$ cat src/rtl/word_time_sched.sv
// Word-time scheduler: tracks the drum word number from T29/T0 and opens a
// whole-word transfer gate, either deferred (at word T) or immediate (up to T).
module word_time_sched #(
  parameter int WORDS = 108,
  parameter int CW    = 7
) (
  input  logic          CLOCK,
  input  logic          rst,
  input  logic          T0,
  input  logic          T29,
  input  logic          start,
  input  logic [CW-1:0] t_num,
  input  logic          imm,
  input  logic          dbl,
  input  logic          abort,
  output logic [CW-1:0] word_cnt,
  output logic          sync,
  output logic          busy,
  output logic          xfer_gate,
  output logic          done,
  output logic          sync_err,
  output logic          cmd_err
);
  localparam logic [CW-1:0] LAST = CW'(WORDS - 1);

  typedef enum logic [1:0] {S_IDLE, S_WAIT, S_XFER} state_t;
  typedef struct packed {
    logic [CW-1:0] tgt;
    logic [1:0]    len;
    logic          imm;
  } cmd_t;

  state_t        state_q, state_d;
  cmd_t          cmd_q, cmd_d;
  logic [CW-1:0] cnt_q, cnt_d;
  logic          sync_q, sync_d, serr_q, serr_set;
  logic          gate_q, gate_d, done_q, done_d, cerr_q, cerr_d;
  logic          t_ok, kill;

  // cnt_d is the number of the word that begins on the next clock
  always_comb begin
    cnt_d    = cnt_q;
    sync_d   = sync_q;
    serr_set = 1'b0;
    if (T29) begin
      if (T0) begin
        cnt_d    = '0;
        sync_d   = 1'b1;
        serr_set = sync_q && (cnt_q != LAST);
      end else begin
        cnt_d = (cnt_q == LAST) ? '0 : cnt_q + 1'b1;
      end
    end
  end

  assign t_ok = ({1'b0, t_num} < (CW+1)'(WORDS));
  assign kill = abort | serr_set;

  always_ff @(posedge CLOCK) begin
    if (rst) begin
      cnt_q   <= '0;
      sync_q  <= 1'b0;
      serr_q  <= 1'b0;
      state_q <= S_IDLE;
      cmd_q   <= '0;
      gate_q  <= 1'b0;
      done_q  <= 1'b0;
      cerr_q  <= 1'b0;
    end else begin
      cnt_q   <= cnt_d;
      sync_q  <= sync_d;
      serr_q  <= serr_q | serr_set;
      state_q <= state_d;
      cmd_q   <= cmd_d;
      gate_q  <= gate_d;
      done_q  <= done_d;
      cerr_q  <= cerr_d;
    end
  end

  // WAIT/XFER only move on T29 edges so the gate always spans whole words
  always_comb begin
    state_d = state_q;
    cmd_d   = cmd_q;
    unique case (state_q)
      S_IDLE: begin
        if (start && !abort && sync_q && t_ok) begin
          state_d   = S_WAIT;
          cmd_d.tgt = (!imm && dbl) ? (t_num & ~CW'(1)) : t_num;
          cmd_d.len = dbl ? 2'd2 : 2'd1;
          cmd_d.imm = imm;
        end
      end
      S_WAIT: begin
        if (T29) begin
          if (cnt_d == cmd_q.tgt) state_d = cmd_q.imm ? S_IDLE : S_XFER;
          else if (cmd_q.imm)     state_d = S_XFER;
        end
      end
      S_XFER: begin
        if (T29) begin
          if (cmd_q.imm) begin
            if (cnt_d == cmd_q.tgt) state_d = S_IDLE;
          end else begin
            cmd_d.len = cmd_q.len - 2'd1;
            if (cmd_q.len == 2'd1) state_d = S_IDLE;
          end
        end
      end
      default: state_d = S_IDLE;
    endcase
    if (kill && state_q != S_IDLE) state_d = S_IDLE;
  end

  always_comb begin
    gate_d = (state_d == S_XFER);
    done_d = (state_q != S_IDLE) && (state_d == S_IDLE) && !kill;
    cerr_d = (state_q == S_IDLE) && start && !abort && !(sync_q && t_ok);
  end

  assign word_cnt  = cnt_q;
  assign sync      = sync_q;
  assign busy      = (state_q != S_IDLE);
  assign xfer_gate = gate_q;
  assign done      = done_q;
  assign sync_err  = serr_q;
  assign cmd_err   = cerr_q;
endmodule

$ cat config.mk
export PLATFORM = ihp-sg13g2
export DESIGN_NAME = word_time_sched
export DESIGN_NICKNAME = d
export VERILOG_FILES = /design/src/rtl/word_time_sched.sv
export SDC_FILE = /design/constraint.sdc
export NUM_CORES = 1
export LEC_CHECK = 0
export ABC_AREA = 1
export BUFFER_PORTS_ARGS = -buffer_cell sg13g2_buf_4
export CAP_MARGIN = 20
export CELL_PAD_IN_SITES_DETAIL_PLACEMENT = 2
export CELL_PAD_IN_SITES_GLOBAL_PLACEMENT = 2
export CORE_UTILIZATION = 37
export CTS_CLUSTER_DIAMETER = 30
export DETAILED_ROUTE_END_ITERATION = 6
export PLACE_DENSITY = 0.93
export SLEW_MARGIN = 25
export SYNTH_ARGS = -nofsm -noshare
export SYNTH_HDL_FRONTEND = slang
export SYNTH_SLANG_ARGS = --single-unit
$ cat constraint.sdc
create_clock -name CLOCK -period 2.2 [get_ports CLOCK]
set_clock_uncertainty 0.1 [all_clocks]
set_input_delay 0.11 -clock CLOCK [delete_from_list [all_inputs] [get_ports CLOCK]]
set_output_delay 0.11 -clock CLOCK [all_outputs]
set_load 0.02 [all_outputs]
$ cat ihp-sg13g2_excerpts/config.mk
# From ihp-sg13g2/config.mk (excerpt)
# A value set with ?= is a default, which the design's own settings replace.
export DONT_USE_CELLS += \
sg13g2_lgcp_1 \
sg13g2_sighold \
sg13g2_slgcp_1 \
sg13g2_dfrbp_2
export CORE_MARGIN ?= 17.5
export PLACE_DENSITY ?= 0.65
export MIN_ROUTING_LAYER    ?= Metal2
export MAX_ROUTING_LAYER    ?= Metal5
$ cat ihp-sg13g2_excerpts/tech.lef
# From ihp-sg13g2/lef/sg13g2_tech.lef (excerpt)
LAYER Metal1
  TYPE ROUTING ;
  DIRECTION HORIZONTAL ;
  PITCH 0.42 ;
  WIDTH 0.16 ;
END Metal1
LAYER Metal2
  TYPE ROUTING ;
  DIRECTION VERTICAL ;
  PITCH 0.48 ;
  WIDTH 0.20 ;
END Metal2
LAYER Metal3
  TYPE ROUTING ;
  DIRECTION HORIZONTAL ;
  PITCH 0.42 ;
  WIDTH 0.20 ;
END Metal3
LAYER Metal4
  TYPE ROUTING ;
  DIRECTION VERTICAL ;
  PITCH 0.48 ;
  WIDTH 0.20 ;
END Metal4
LAYER Metal5
  TYPE ROUTING ;
  DIRECTION HORIZONTAL ;
  PITCH 0.42 ;
  WIDTH 0.20 ;
END Metal5
# From ihp-sg13g2/lef/sg13g2_stdcell.lef (excerpt)
SITE CoreSite
  CLASS CORE ;
  SIZE 0.48 BY 3.78 ;
END CoreSite
$ cat ihp-sg13g2_excerpts/setRC.tcl
# From ihp-sg13g2/setRC.tcl (excerpt)
# Resistance in kohm and capacitance in pF, per um of wire. Final timing uses extracted values instead.
set_layer_rc -layer Metal2 -resistance 2.53519E-03 -capacitance 1.69121E-04
set_layer_rc -layer Metal3 -resistance 1.54329E-03 -capacitance 1.82832E-04
set_layer_rc -layer Metal4 -resistance 6.31424E-04 -capacitance 1.66454E-04
set_layer_rc -layer Metal5 -resistance 6.84051E-04 -capacitance 8.57431E-05
set_wire_rc -signal -resistance 2.07259E-03 -capacitance 1.73072E-04
set_wire_rc -clock -resistance 2.48603E-03 -capacitance 1.44812E-04
$ cat ihp-sg13g2_excerpts/cells.lib
/* An excerpt, not the whole library; the values are those that the flow read. Cells: for some kinds
   of gate, the type with the most total area after synthesis (run 1). Some cells of the worst setup
   path after synthesis (run 1) are included. Delay tables are given for some arcs of that path, cut
   to the rows and columns near its slews and loads. Everything else is left out. */
/* ihp-sg13g2/lib/sg13g2_stdcell_typ_1p20V_25C.lib */
library (sg13g2_stdcell_typ_1p20V_25C) {
  delay_model : table_lookup;
  capacitive_load_unit (1,pf);
  leakage_power_unit : "1pW";
  time_unit : "1ns";
  voltage_unit : "1V";
  nom_temperature : 25;
  nom_voltage : 1.2;
  operating_conditions (sg13g2_stdcell_typ_1p20V_25C) {
    process : 1;
    temperature : 25;
    voltage : 1.2;
  }
  lu_table_template (TIMING_DELAY_7x7ds1) {
    variable_1 : input_net_transition;
    variable_2 : total_output_net_capacitance;
  }
  cell (sg13g2_a21oi_1) {
    area : 9.072;
    cell_leakage_power : 114.477;
    pin (Y) {
      direction : "output";
      function : "!((A1*A2)+B1)";
      max_capacitance : 0.3;
    }
    pin (A1) {
      direction : "input";
      capacitance : 0.00301392;
    }
    pin (A2) {
      direction : "input";
      capacitance : 0.00304949;
    }
    pin (B1) {
      direction : "input";
      capacitance : 0.00287829;
    }
  }
  cell (sg13g2_dfrbpq_1) {
    area : 48.9888;
    cell_leakage_power : 510.516;
    pin (Q) {
      direction : "output";
      function : "IQ";
      max_capacitance : 0.3;
      timing () {
        related_pin : "CLK";
        timing_sense : non_unate;
        timing_type : rising_edge;
        cell_rise (TIMING_DELAY_7x7ds1) {
          index_1 ("0.0186, 0.0966");
          index_2 ("0.001, 0.0234, 0.039");
          values ( \
            "0.156312, 0.221556, 0.264872", \
            "0.193883, 0.259702, 0.303134" \
          );
        }
      }
    }
    pin (CLK) {
      direction : "input";
      capacitance : 0.00276968;
    }
    pin (D) {
      direction : "input";
      capacitance : 0.00141962;
    }
    pin (RESET_B) {
      direction : "input";
      capacitance : 0.00508666;
    }
    ff (IQ,IQN) {
      clear : "RESET_B'";
      clocked_on : "CLK";
      next_state : "D";
    }
  }
  cell (sg13g2_inv_1) {
    area : 5.4432;
    cell_leakage_power : 63.0032;
    pin (Y) {
      direction : "output";
      function : "!(A)";
      max_capacitance : 0.3;
    }
    pin (A) {
      direction : "input";
      capacitance : 0.00286745;
    }
  }
  cell (sg13g2_nand2_1) {
    area : 7.2576;
    cell_leakage_power : 81.2456;
    pin (Y) {
      direction : "output";
      function : "!(A*B)";
      max_capacitance : 0.3;
      timing () {
        related_pin : "A";
        timing_sense : negative_unate;
        timing_type : combinational;
        cell_rise (TIMING_DELAY_7x7ds1) {
          index_1 ("0.0186, 0.0966");
          index_2 ("0.001, 0.0234, 0.039");
          values ( \
            "0.022718, 0.0868603, 0.130096", \
            "0.0437056, 0.129513, 0.174291" \
          );
        }
        cell_fall (TIMING_DELAY_7x7ds1) {
          index_1 ("0.0186, 0.0966, 0.174");
          index_2 ("0.001, 0.0234");
          values ( \
            "0.0301493, 0.124142", \
            "0.0529312, 0.165599", \
            "0.0657727, 0.201198" \
          );
        }
      }
    }
    pin (A) {
      direction : "input";
      capacitance : 0.00288593;
    }
    pin (B) {
      direction : "input";
      capacitance : 0.00297812;
    }
  }
  cell (sg13g2_nor2_1) {
    area : 7.2576;
    pin (Y) {
      direction : "output";
      function : "!(A+B)";
      max_capacitance : 0.3;
      timing () {
        related_pin : "B";
        timing_sense : negative_unate;
        timing_type : combinational;
        cell_rise (TIMING_DELAY_7x7ds1) {
          index_1 ("0.0186, 0.0966");
          index_2 ("0.001, 0.0234, 0.039");
          values ( \
            "0.0354437, 0.167884, 0.257977", \
            "0.0583183, 0.203188, 0.293381" \
          );
        }
      }
    }
    pin (A) {
      direction : "input";
      capacitance : 0.00304068;
    }
    pin (B) {
      direction : "input";
      capacitance : 0.00291906;
    }
  }
  cell (sg13g2_nor3_2) {
    area : 16.3296;
    pin (Y) {
      direction : "output";
      function : "!(A+B+C)";
      max_capacitance : 0.6;
      timing () {
        related_pin : "C";
        timing_sense : negative_unate;
        timing_type : combinational;
        cell_rise (TIMING_DELAY_7x7ds1) {
          index_1 ("0.0186, 0.0966, 0.174, 0.3294");
          index_2 ("0.001, 0.0468");
          values ( \
            "0.0462979, 0.253526", \
            "0.0695274, 0.282839", \
            "0.0837911, 0.313448", \
            "0.103388, 0.372808" \
          );
        }
      }
    }
    pin (A) {
      direction : "input";
      capacitance : 0.00575969;
    }
    pin (B) {
      direction : "input";
      capacitance : 0.0057518;
    }
    pin (C) {
      direction : "input";
      capacitance : 0.00557185;
    }
  }
  cell (sg13g2_xnor2_1) {
    area : 14.5152;
    pin (Y) {
      direction : "output";
      function : "!(A^B)";
      max_capacitance : 0.3;
      timing () {
        related_pin : "B";
        timing_sense : non_unate;
        timing_type : combinational;
        cell_rise (TIMING_DELAY_7x7ds1) {
          index_1 ("0.0186, 0.0966");
          index_2 ("0.001, 0.0234, 0.039");
          values ( \
            "0.04714, 0.18021, 0.270233", \
            "0.0754391, 0.216223, 0.306536" \
          );
        }
      }
    }
    pin (A) {
      direction : "input";
      capacitance : 0.00562179;
    }
    pin (B) {
      direction : "input";
      capacitance : 0.00508831;
    }
  }
}
After elaboration in Yosys (flattened, before gate mapping) --
Cells that the tools add are included.
Word-level totals: bits of input ports 15, register bits 24, word-level logic and storage cells 70
Cells by class: multiplexer cells 22, reductions and logical operators 23, order comparisons 1, bitwise operators 2, eq/ne operators 10, add/subtract/negate cells 2
Operators with widths (number):
- two-way mux 2 bit | 13
- two-way mux 7 bit | 3
- logical AND 1 bit | 12
- adder 7 x 1 -> 7 bit, second input constant | 1
- equality test 7 bit | 1
- equality test 7 bit, second input constant | 1
- less-than comparator 7 bit, second input constant | 1
- != test 7 bit, second input constant | 1
- != test 2 bit, second input constant | 3
- case mux 2 bit (3 select lines) | 1
- equality test 2 x 1 -> 1 bit, second input constant | 2
- equality test 2 bit, second input constant | 2
- logical NOT 1 bit | 4
- logical NOT 2 bit | 2
- case mux 2 bit (2 select lines) | 1
- AND reduction 2 bit | 2
- AND reduction 4 bit | 1
- nonzero test 2 bit | 2
- two-way mux 1 bit | 3
- two-way mux 3 bit | 1
- OR 1 bit | 2
- subtractor 2 x 1 -> 2 bit, second input constant | 1

Logic depth before layout (Yosys ltp) --
Gate-level depths: netlist (run 1).
depth after elaboration 13, depth in mapped cells 17, gate-level depth less buffers 17

Least setup slack after synthesis (run 1) --
OpenSTA, ideal clock, no wires.
kind register to register, start reg cnt_q[1], in the netlist word_cnt[1], end reg done_q, in the netlist done, path slack 0.718 ns, arrival time 1.261 ns, path buffers 0, library setup time 0.121 ns, cell stages (with the launch flop) 14, required time 1.979 ns, period minus slack after synthesis 1.482 ns, path through dfrbpq_1 > nand3_1 > nor3_2 > nand2_1 > nand2_1 > nand3_1 > xnor2_1 > nor2b_2 > nand2_2 > nand2_1 > nand2_1 > nand2_1 > nand3_1 > nor2_1
On the way: word-level cells in the longest chain between the ends 13, elaborated cells on any way between the ends 23
RTL lines:
- start: declaration | line 35 | logic [CW-1:0] cnt_q, cnt_d;
- start signal: assignment | line 70 | cnt_q <= cnt_d;
- adder 7 x 1 -> 7 bit or equality test 7 bit (tied branches) | line 51 | cnt_d = (cnt_q == LAST) ? '0 : cnt_q + 1'b1;
- two-way mux 7 bit | line 51
- two-way mux 7 bit | line 46 | if (T0) begin
- two-way mux 7 bit | line 45 | if (T29) begin
- equality test 7 bit | line 96, 103
- two-way mux 2 bit | line 103 | if (cnt_d == cmd_q.tgt) state_d = S_IDLE;
- two-way mux 2 bit | line 102 | if (cmd_q.imm) begin
- two-way mux 2 bit | line 101 | if (T29) begin
- case mux 2 bit (3 select lines) | line 85 | unique case (state_q)
- two-way mux 2 bit | line 112 | if (kill && state_q != S_IDLE) state_d = S_IDLE;
- logical NOT 2 bit | line 117 | done_d = (state_q != S_IDLE) && (state_d == S_IDLE) && !kill;
- logical AND 1 bit | line 117
- logical AND 1 bit * | line 117
- end signal: assignment | line 76 | done_q <= done_d;
- end: declaration | line 37 | logic gate_q, gate_d, done_q, done_d, cerr_q, cerr_d;
Every way passes the cells marked *; elsewhere a longest branch is shown, timed or not. A chain may end at the register's enable or synchronous reset.

Final worst setup path (run 1) --
Ends and elaborated chain as after synthesis.

Use of the excerpt's cells after synthesis (run 1) --
Instances and area:
- dfrbpq_1 | number 23, area 1126.7 um^2
- nand2_1 | number 31, area 225.0 um^2
- a21oi_1 | number 20, area 181.4 um^2
- inv_1 | number 26, area 141.5 um^2
- nor2_1 | number 16, area 116.1 um^2
- xnor2_1 | number 6, area 87.1 um^2
- nor3_2 | number 2, area 32.7 um^2
- other types (17) | number 50, area 499.0 um^2
- total | number 174, area 2409.5 um^2

Slew, load and delay along the worst setup path after synthesis (run 1) --
OpenSTA, ideal clock, no wires.
Start of the path: kind register to register, launch clock arrival 0.0000 ns
Arcs:
- dfrbpq_1 | timing arc CLK->Q, edges rise->rise, input transition 0.0000 ns, fanout 4, output load 0.0315 pF, arc delay 0.2349 ns
- nand3_1 | timing arc A->Y, edges rise->fall, input transition 0.1355 ns, fanout 3, output load 0.0133 pF, arc delay 0.1640 ns
- nor3_2 | timing arc C->Y, edges fall->rise, input transition 0.1455 ns, fanout 4, output load 0.0117 pF, arc delay 0.1310 ns
- nand2_1 | timing arc A->Y, edges rise->fall, input transition 0.1255 ns, fanout 2, output load 0.0083 pF, arc delay 0.0973 ns
- nand2_1 | timing arc A->Y, edges fall->rise, input transition 0.0761 ns, fanout 1, output load 0.0029 pF, arc delay 0.0450 ns
- nand3_1 | timing arc A->Y, edges rise->fall, input transition 0.0342 ns, fanout 2, output load 0.0079 pF, arc delay 0.0918 ns
- xnor2_1 | timing arc B->Y, edges fall->rise, input transition 0.0921 ns, fanout 1, output load 0.0027 pF, arc delay 0.0846 ns
- nor2b_2 | timing arc B_N->Y, edges rise->rise, input transition 0.0648 ns, fanout 2, output load 0.0087 pF, arc delay 0.1238 ns
- nand2_2 | timing arc A->Y, edges rise->fall, input transition 0.0581 ns, fanout 3, output load 0.0087 pF, arc delay 0.0571 ns
- nand2_1 | timing arc A->Y, edges fall->rise, input transition 0.0458 ns, fanout 1, output load 0.0029 pF, arc delay 0.0362 ns
- nand2_1 | timing arc A->Y, edges rise->fall, input transition 0.0341 ns, fanout 1, output load 0.0028 pF, arc delay 0.0427 ns
- nand2_1 | timing arc A->Y, edges fall->rise, input transition 0.0319 ns, fanout 2, output load 0.0059 pF, arc delay 0.0411 ns
- nand3_1 | timing arc A->Y, edges rise->fall, input transition 0.0426 ns, fanout 1, output load 0.0028 pF, arc delay 0.0633 ns
- nor2_1 | timing arc B->Y, edges fall->rise, input transition 0.0528 ns, fanout 1, output load 0.0014 pF, arc delay 0.0480 ns
At the end point: arrival time 1.2609 ns, required time 1.9785 ns, path slack 0.7176 ns

==> results of run 1 <==
-- registers in the layout, indices dropped and copies added, names as in the netlist --
register / flops
cmd_err: 1
cmd_q: 10
done: 1
state_q: 2
sync: 1
sync_err: 1
word_cnt: 7
-- kinds of logic after synthesis --
family          share of synthesized area
compound gates                      0.133
xor+xnor                           0.0482
buf+inv                            0.0806
flops                               0.468
other cells                       0.00301
simple gates                        0.267
-- report_power, final --
part	total [mW]	internal, mW	switching, mW
Clock	0.184	0.0853	0.0982
Combinational	0.0842	0.0371	0.0471
Sequential	0.584	0.578	0.00556
-- worst reg2reg max path, stage by stage (launching register included) --
cell	delay [ns]
dfrbpq_1	0.24
inv_1	0.07
nor3_1	0.12
nand2_1	0.11
nand2b_1	0.08
nand2_1	0.16
nand2_1	0.10
nand2_1	0.07
nand2_1	0.05
nand2_1	0.07
nor3_2	0.10
nand2_2	0.10
nor2_1	0.10
nor2b_1	0.06
nand2_2	0.04
nand2_1	0.05
nor2_1	0.06
-- cell type report --
class                   instances  area (um2)
fillers                       423        2990
inverters                      26         142
clock buffers                   5        72.6
multi-input cells             120        1080
repair buffers                 35         477
flip-flops and latches         23        1130
tie cells                      23         167
clock inverters                 1        5.44
-- worst paths after layout --
kind | start | to | slack (ns)
max | word_cnt[1]$_SDFF_PP0_ | done$_SDFF_PP0_ | 0.42
min reg2reg | cmd_q[9]$_SDFFE_PP0P_ | cmd_q[9]$_SDFFE_PP0P_ | 0.21
max reg2reg | word_cnt[1]$_SDFF_PP0_ | done$_SDFF_PP0_ | 0.42
min | t_num[6] | cmd_q[9]$_SDFFE_PP0P_ | 0.02
-- timing repair --
action | in CTS | in global routing
hold endpoints to repair | 4 | 0
hold buffers | 3 | 0
setup buffers | 0 | 0
-- per-stage QoR --
step | cells | utilization | setup slack, ns | cell area, um2
after floorplan | 196 | - | 0.718 | 2570
after global placement | 224 | 0.486 | 0.586 | 2940
after detailed placement | 224 | 0.486 | 0.438 | 2940
after CTS | 233 | 0.507 | 0.407 | 3070
after global routing | 233 | 0.507 | 0.211 | 3070
final | 233 | 0.507 | 0.419 | 3070
-- per-layer routing --
metal	track usage	wire length, um	vias up
Metal5	0	0	-
Metal4	0	26	0
Metal1	-	-	668
Metal2	0.167	3430	542
Metal3	0.0793	2090	4
-- cells in the mapped netlist, drive strengths merged --
master  instances
and2            2
buf             4
nand4           1
o21ai          14
dfrbpq         23
inv            26
a21oi          20
nor3            6
tiehi           1
a21o            1
nor2b           5
xnor2           6
nor2           17
nand3b          1
xor2            2
nand3          10
nand2b          1
nand2          34
==> results.md, run 1 <==
* Status: completed
* Setup crit end kind: register
* Initial Util at 0.398
* Startpoint types: register
* Ports at 28
* Synth cell types at 24
* Total Die Area at 13400 um2
* First-pass DRT Iterations at 4
* Synth area leaders: dfrbpq_1 (47%), nand2_1 (9.3%), a21oi_1 (7.5%)
* Period Utilization, post-route at 0.810
* Most Frequent Cell on Critical Path: nand2_1
* Critical Path Fanout Max at 5
* Max_slew headroom at 0.907
* HP Class: in2reg
* Wire per inst at 23.8 um
* Final setup vio count at 0
* Clock buffer depth at 2
* Initial antenna violation count at 0
* CP Cell Sequence: inv_1 > nor3_1 > nand2_1 > nand2b_1 > nand2_1 > nand2_1 > nand2_1 > nand2_1 > nand2_1 > nor3_2 > nand2_2 > nor2_1 > nor2b_1 > nand2_2 > nand2_1 > nor2_1
* Antenna Nets Post-Route at 0
* PD cells at 277 nW/um2
* Cell with the largest stage delay on the worst path: dfrbpq_1
* Mean Syn Cell Area at 13.8 um2
* Drt drc at 0
* Hpwl dp at 4700 um
* #FFs+latches synth at 23
* TAP cells at 0
* Fin. Hold Viols at 0
* Worst R2R Path Depth at 16
* Synthesis-to-layout area growth at 27.5%
* Slew Limit Fails at 0
* Max-Cap Viols at 0
* Pwr Total at 852 uW
* Data required, critical path at 2.18 ns
* TritonCTS clock tree: built
* CTS resizes at 0
* RD Place Congestion at 0.496
* Seq/Total Area, Yosys at 0.468
* Clock sink total at 23
* GRT Overall Usage at 0.0586
* Routed WL at 5550 um
* Post-synth top area share at 0.468
* CP top delay family: simple AND/OR/NAND/NOR gates
* Mapped Area at 2410 um2
* DRT iter0 DRCs at 31
* YS warnings at 1
* Global-route wire length before repair at 8680 um
* Die height at 116 um
* Clock-pin transition on the worst setup and hold timing paths at 0.05 ns
* Peak supply drop at 6.90 mV
* Crit path depth at 16
* H-tree depth at 2
* Most frequent cells in the layout: buf_4 (32), nand2_1 (31), inv_1 (27)
* Vias per cell at 5.21
* Fin crit period at 1.78 ns
* Setup CP Type: reg2reg
* Pin count of the biggest net entering global routing at 9
* RSZ-0062 raised after global routing: no
* Ratio of cells with drive above 1 in the final layout at 0.167
* CTS root buf: buf_4
* Number of buffers created by CTS at 5
* Skew-Pair Late Insertion Delay at 0.20 ns
* Max incr delay on CP at 0.24 ns
* Pins over their fanout limit at 0
* Core area at 6060 um2
* Peak Freq at 561 MHz
* Area leader, netlist: dfrbpq_1
* Worst slew pin tran at 0.234 ns
* Leak pwr at 193 nW
* Die Width at 116 um
* Synthesized instance count at 174
* Total gr overflow at 0
* CP Buf/Inv Count at 1
* WHS at 0.0175 ns
* Via count at 1214
* Final nets at 249
* CP arrival at 1.76 ns
* Vias in the first global route at 1317
* Row cnt at 20
* Setup TNS at 0 ns
* Commonest non-fill, non-tap cell in the layout: buf_4
* Min-Delay Path Depth at 3
* PortBufs at 27
* N_diodes at 0
Power figures use the tool's default switching activity.
==> run 2: changes to the inputs <==
--- a/config.mk
+++ b/config.mk
@@ -10,10 +10,10 @@
 export CAP_MARGIN = 20
 export CELL_PAD_IN_SITES_DETAIL_PLACEMENT = 2
 export CELL_PAD_IN_SITES_GLOBAL_PLACEMENT = 2
-export CORE_UTILIZATION = 37
+export CORE_UTILIZATION = 34
 export CTS_CLUSTER_DIAMETER = 30
 export DETAILED_ROUTE_END_ITERATION = 6
-export PLACE_DENSITY = 0.93
+export PLACE_DENSITY = 0.87
 export SLEW_MARGIN = 25
 export SYNTH_ARGS = -nofsm -noshare
 export SYNTH_HDL_FRONTEND = slang
==> constraint.sdc (replaced) <==
create_clock -name CLOCK -period 1.64 [get_ports CLOCK]
set_clock_uncertainty 0.1 [all_clocks]
set_input_delay 0.082 -clock CLOCK [delete_from_list [all_inputs] [get_ports CLOCK]]
set_output_delay 0.082 -clock CLOCK [all_outputs]
set_load 0.02 [all_outputs]
==> run 2 against run 1 <==
Compared with the run above:
- sequential share of layout area is 1.9 points lower
- wire length is 7.6% higher
- cell area is 6.1% higher
- fmax is 6.7% higher
- combinational power is 53% higher
- critical path depth is 1 lower
- register-to-register slack worse by 0.45 ns
- the run now ends with setup timing unresolved
- highest routed layer unchanged
- clock-buffer cell count stayed put
==> results.md, run 2 (synthesis results as in run 1) <==
* Status: finished, violations left
* Failing checks: setup timing
* Max_slew headroom at 0.913
* First-pass DRT Iterations at 4
* Peak Freq at 599 MHz
* Ratio of cells with drive above 1 in the final layout at 0.222
* Worst R2R Path Depth at 15
* HP Class: in2reg
* Largest Register: cmd_q
* Skew-Pair Late Insertion Delay at 0.19 ns
* TritonCTS clock tree: built
* Routed WL at 5970 um
* Worst slew pin tran at 0.218 ns
* Final Cell Area at 3260 um2
* Vias in the first global route at 1432
* Die Width at 119 um
* Final setup vio count at 1
* Max-Cap Viols at 0
* Clock buffer depth at 2
* Total gr overflow at 0
* N_diodes at 0
* Clock-pin transition on the worst setup and hold timing paths at 0.05 ns
* Min-Delay Path Depth at 3
* Pin count of the biggest net entering global routing at 9
* Fillers at 459
* Data required, critical path at 1.61 ns
* Core area at 6630 um2
* H-tree depth at 2
* PortBufs at 27
* CP arrival at 1.64 ns
* Fin. Hold Viols at 0
* RSZ-0062 raised after global routing: yes
* DP Area at 2960 um2
* Vias per cell at 5.18
* GRT Overall Usage at 0.0598
* Period Utilization, post-route at 1.02
* Slew Limit Fails at 0
* Die height at 119 um
* Leak pwr at 218 nW
* Final nets at 264
* Row cnt at 21
* Peak supply drop at 3.43 mV
* Pwr Total at 1.16 mW
* Setup crit end kind: register
* Crit. Startpoint: word_cnt[4]$_SDFF_PP0_
* Most frequent cells in the layout: buf_4 (32), inv_1 (26), nand2_1 (23), tiehi (23), dfrbpq_1 (19)
* Critical Path Fanout Max at 6
* CTS root buf: buf_4
* R2R Path End: done$_SDFF_PP0_
* Hpwl dp at 4470 um
* Startpoint types: register
* Ports at 28
* Clock sink total at 23
* Setup ws final at -0.0301 ns
* Number of buffers created by CTS at 5
* Worst R2R Start: word_cnt[4]$_SDFF_PP0_
* DRT iter0 DRCs at 54
* Via count at 1285
* TAP cells at 0
* Max reg flops at 10
* Fin crit period at 1.67 ns
* Commonest non-fill, non-tap cell in the layout: buf_4
* R2R Setup Slk at -0.03 ns
* Pins over their fanout limit at 0
* Synthesis-to-layout area growth at 35.3%
* PD cells at 355 nW/um2
* Total Die Area at 14200 um2
* Global-route wire length before repair at 9320 um
* Setup CP Type: reg2reg
* Initial antenna violation count at 0
* Antenna Nets Post-Route at 0
* Critical Path End: done$_SDFF_PP0_
* RD Place Congestion at 0.516
* Wire per inst at 24.1 um
* Initial Util at 0.363
* Drt drc at 0
[run 2: changes by cell type in the layout (fill, tap and decap cells not counted)]
cell           previous run  this run
buf_1                     5        17
nand2_1                  31        23
nand2_2                   3        11
dfrbpq_1                 23        19
dfrbpq_2                  0         4
dlygate4sd3_1             3         6
a21oi_1                  20        18
a21oi_2                   0         2
inv_1                    27        26
inv_2                     0         1
nor2_1                   16        15
nor2_2                    1         2
[run 2: area by class of cell]
class	instances	area, um2	area share
inverter	26	143	0.0440
clock inverter	1	5.44	0.00167
timing repair buffer	50	613	0.188
clock buffer	5	72.6	0.0223
sequential	23	1130	0.348
multi-input combinational	120	1120	0.345
tie	23	167	0.0512
[run 2: repair_timing]
| item | 4_1_cts | 5_1_grt |
|---|---|---|
| endpoints found under the setup margin | 2 | 5 |
| hold buffers | 6 | 0 |
| hold endpoints to repair | 6 | 0 |
| pin swaps | 7 | 8 |
| setup buffers | 5 | 5 |
| gates resized for setup | 8 | 8 |
[run 2: worst max-delay path, cell delays in order, from the launching register on]
cell,delay [ns]
dfrbpq_2,0.23
inv_1,0.04
nand2_1,0.03
nor2_1,0.04
nand2_1,0.05
nand2b_1,0.10
nand2_2,0.07
buf_1,0.08
nand3_1,0.15
xnor2_1,0.11
nor2b_2,0.14
buf_1,0.08
a21oi_1,0.06
o21ai_1,0.13
nand2_1,0.07
nor2_1,0.06
[run 2: layer usage]
layer | vias to the layer above | track usage | wire length, um
Metal5 | - | 0 | 0
Metal2 | 571 | 0.161 | 3540
Metal1 | 698 | - | -
Metal4 | 0 | 0 | 89
Metal3 | 16 | 0.0872 | 2350
[run 2: how the worst min path moves through the flow]
stage / slack, ns / startpoint / endpoint
finish: 0.01 / imm / cmd_q[0]$_SDFFE_PP0P_
detailed placement: 0.15 / rst / cmd_q[3]$_SDFFE_PP0P_
floorplan: 0.08 / t_num[4] / cmd_q[7]$_SDFFE_PP0P_
CTS: 0.008 / imm / cmd_q[0]$_SDFFE_PP0P_
global placement: 0.15 / rst / cmd_q[3]$_SDFFE_PP0P_
global route: 0.01 / imm / cmd_q[0]$_SDFFE_PP0P_
[run 2: through the flow]
step	utilization	hold slack (ns)	setup slack (ns)	setup TNS, ns	instances
global route	0.492	0.0148	-0.205	-0.434	248
finish	0.492	0.00962	-0.0301	-0.0301	248
global placement	0.446	0.149	0.0253	0	226
floorplan	-	0.0815	0.158	0	196
CTS	0.482	0.00761	0.000216	0	243
detailed placement	0.446	0.146	-0.0449	-0.0607	226
[run 2: where the power goes]
part	switching (mW)	total [mW]	internal (mW)
combinational	0.0709	0.129	0.0576
clock	0.130	0.245	0.115
sequential	0.00642	0.783	0.776
total	0.207	1.16	0.948
==> run 3: changes to the inputs <==
--- a/config.mk
+++ b/config.mk
@@ -6,13 +6,13 @@
 export NUM_CORES = 1
 export LEC_CHECK = 0
 export ABC_AREA = 1
-export BUFFER_PORTS_ARGS = -buffer_cell sg13g2_buf_4
 export CAP_MARGIN = 20
 export CELL_PAD_IN_SITES_DETAIL_PLACEMENT = 2
 export CELL_PAD_IN_SITES_GLOBAL_PLACEMENT = 2
-export CORE_UTILIZATION = 34
+export CORE_UTILIZATION = 38
 export CTS_CLUSTER_DIAMETER = 30
 export DETAILED_ROUTE_END_ITERATION = 6
+export DONT_BUFFER_PORTS = 1
 export PLACE_DENSITY = 0.87
 export SLEW_MARGIN = 25
 export SYNTH_ARGS = -nofsm -noshare
==> run 3 against run 2 <==
Compared with the run above:
- the flow still finishes with violations (setup timing)
- critical path type unchanged
- critical endpoint unchanged
- worst hold slack better by 0.013 ns
- non-clock buffer count down 13
- die area down 7.5%
- largest power group unchanged
==> results.md, run 3 (synthesis results as in run 1) <==
* PD cells at 377 nW/um2
* Routed WL at 6500 um
* Skew-Pair Late Insertion Delay at 0.20 ns
* PortBufs at 0
* Number of buffers created by CTS at 5
* Total gr overflow at 0
* Worst slew pin tran at 0.234 ns
* Worst R2R Path Depth at 11
* Fin. Hold Viols at 0
* Area occupied by multi-input gates at 1120 um2
* Pins over their fanout limit at 0
* R2R Path End: done$_SDFF_PP0_
* Post-Place Cells at 205
* RSZ-0062 raised after global routing: yes
* Period Utilization, post-route at 1.05
* Layout Utilization at 0.508
* Data required, critical path at 1.62 ns
* Via count at 1321
* Slew Limit Fails at 0
* Startpoint types: register
* GRT Overall Usage at 0.0611
* Die height at 115 um
* CP Cell Sequence: nand3_1 > nor3_2 > nand2_1 > nand2_1 > nand3_1 > xnor2_1 > nor2b_2 > a21oi_1 > o21ai_1 > nand2_1 > nor2_1
* Die Width at 115 um
* Register area at 1130 um2
* DP Worst Slack at -0.00334 ns
* Peak supply drop at 4.46 mV
* Most frequent cells in the layout: inv_1 (27), nand2_1 (23), tiehi (23)
* Max-Cap Viols at 0
* Row cnt at 20
* CP arrival at 1.70 ns
* Ports at 28
* H-tree depth at 2
* RD Place Congestion at 0.513
* Ratio of cells with drive above 1 in the final layout at 0.106
* Initial Util at 0.402
* Hpwl dp at 4300 um
* Setup crit end kind: register
* Pin count of the biggest net entering global routing at 13
* TritonCTS clock tree: built
* R2R Setup Slk at -0.08 ns
* Global-route wire length before repair at 8590 um
* Max incr delay on CP at 0.21 ns
* Worst R2R Start: word_cnt[1]$_SDFF_PP0_
* Clock sink total at 23
* Setup ws final at -0.0834 ns
* Antenna Nets Post-Route at 0
* Vias in the first global route at 1322
* Crit. Startpoint: word_cnt[1]$_SDFF_PP0_
* DP Area at 2610 um2
* Total Die Area at 13100 um2
* Critical Path End: done$_SDFF_PP0_
* Drt drc at 0
* Failing checks: setup timing
* TAP cells at 0
* Final Cell Area at 3040 um2
* Layout Cells excl Fill at 235
* Peak Freq at 580 MHz
* Synthesis-to-layout area growth at 26.4%
* Leak pwr at 192 nW
* Clock-pin transition on the worst setup and hold timing paths at 0.05 ns
* Largest Register: cmd_q
* Cell with the largest stage delay on the worst path: dfrbpq_2
* Vias per cell at 5.62
* First-pass DRT Iterations at 4
* HP Class: in2reg
* N_diodes at 0
* Status: finished, violations left
* Initial antenna violation count at 0
* Setup CP Type: reg2reg
* Final nets at 251
* Critical Path Fanout Max at 4
* Commonest non-fill, non-tap cell in the layout: inv_1
* DRT iter0 DRCs at 36
* Max_slew headroom at 0.907
* Fillers at 404
* Most Frequent Cell on Critical Path: nand2_1
* Wire per inst at 27.7 um
* Fin crit period at 1.72 ns
* Setup TNS at -0.146 ns
* Max reg flops at 10
* Hold_sp: T0
* Final setup vio count at 3
* CTS root buf: buf_4
* Clock buffer depth at 2
* Core area at 5990 um2
run 3: repair_timing:
item                                    CTS  global route
hold buffers                             13             2
pin swaps                                 0             7
resized for setup                         1            12
setup buffers                             0             7
endpoints found under the hold margin    22             2
endpoints found under the setup margin    1             3
run 3: how the worst min path moves through the flow:
stage | to | depth (start not counted)
floorplan | cmd_q[7]$_SDFFE_PP0P_ | 2
global placement | sync_err$_SDFF_PP0_ | 1
detailed placement | sync_err$_SDFF_PP0_ | 1
CTS | word_cnt[2]$_SDFF_PP0_ | 3
global route | word_cnt[0]$_SDFF_PP0_ | 3
finish | word_cnt[1]$_SDFF_PP0_ | 3
run 3: critical path, delay by kind of cell (launching register included):
family	cells	cell delay (ns)
xor gates and xnor gates	1	0.14
DFF	1	0.21
and+or+nand+nor	8	0.91
AOI/OAI and AO/OA	2	0.25
run 3: cell type report:
| type | count | share of cell area |
|---|---|---|
| repair buffers | 37 | 0.133 |
| tie cells | 23 | 0.0548 |
| clock inverters | 1 | 0.00179 |
| clock buffers | 5 | 0.0238 |
| inverters | 26 | 0.0465 |
| flip-flops and latches | 23 | 0.372 |
| multi-input cells | 120 | 0.368 |
run 3: where the power goes:
part	switching, mW	internal, mW
combinational	0.0662	0.0459
clock	0.136	0.115
sequential	0.00964	0.776
run 3: per-stage QoR:
| step | total power, mW | hold slack [ns] |
|---|---|---|
| 2_1_floorplan | 0.854 | 0.0815 |
| 3_3_place_gp | 0.863 | 0.0436 |
| 3_5_place_dp | 0.867 | 0.0460 |
| 4_1_cts | 1.13 | 0.000711 |
| 5_1_grt | 1.19 | 0.0236 |
| 6_report | 1.15 | 0.0222 |
run 3: layer usage:
metal | vias to the layer above | GRT usage | wire (um)
Metal1 | 674 | - | -
Metal2 | 619 | 0.168 | 3910
Metal3 | 26 | 0.0864 | 2510
Metal4 | 2 | 0 | 76
Metal5 | - | 0 | 6
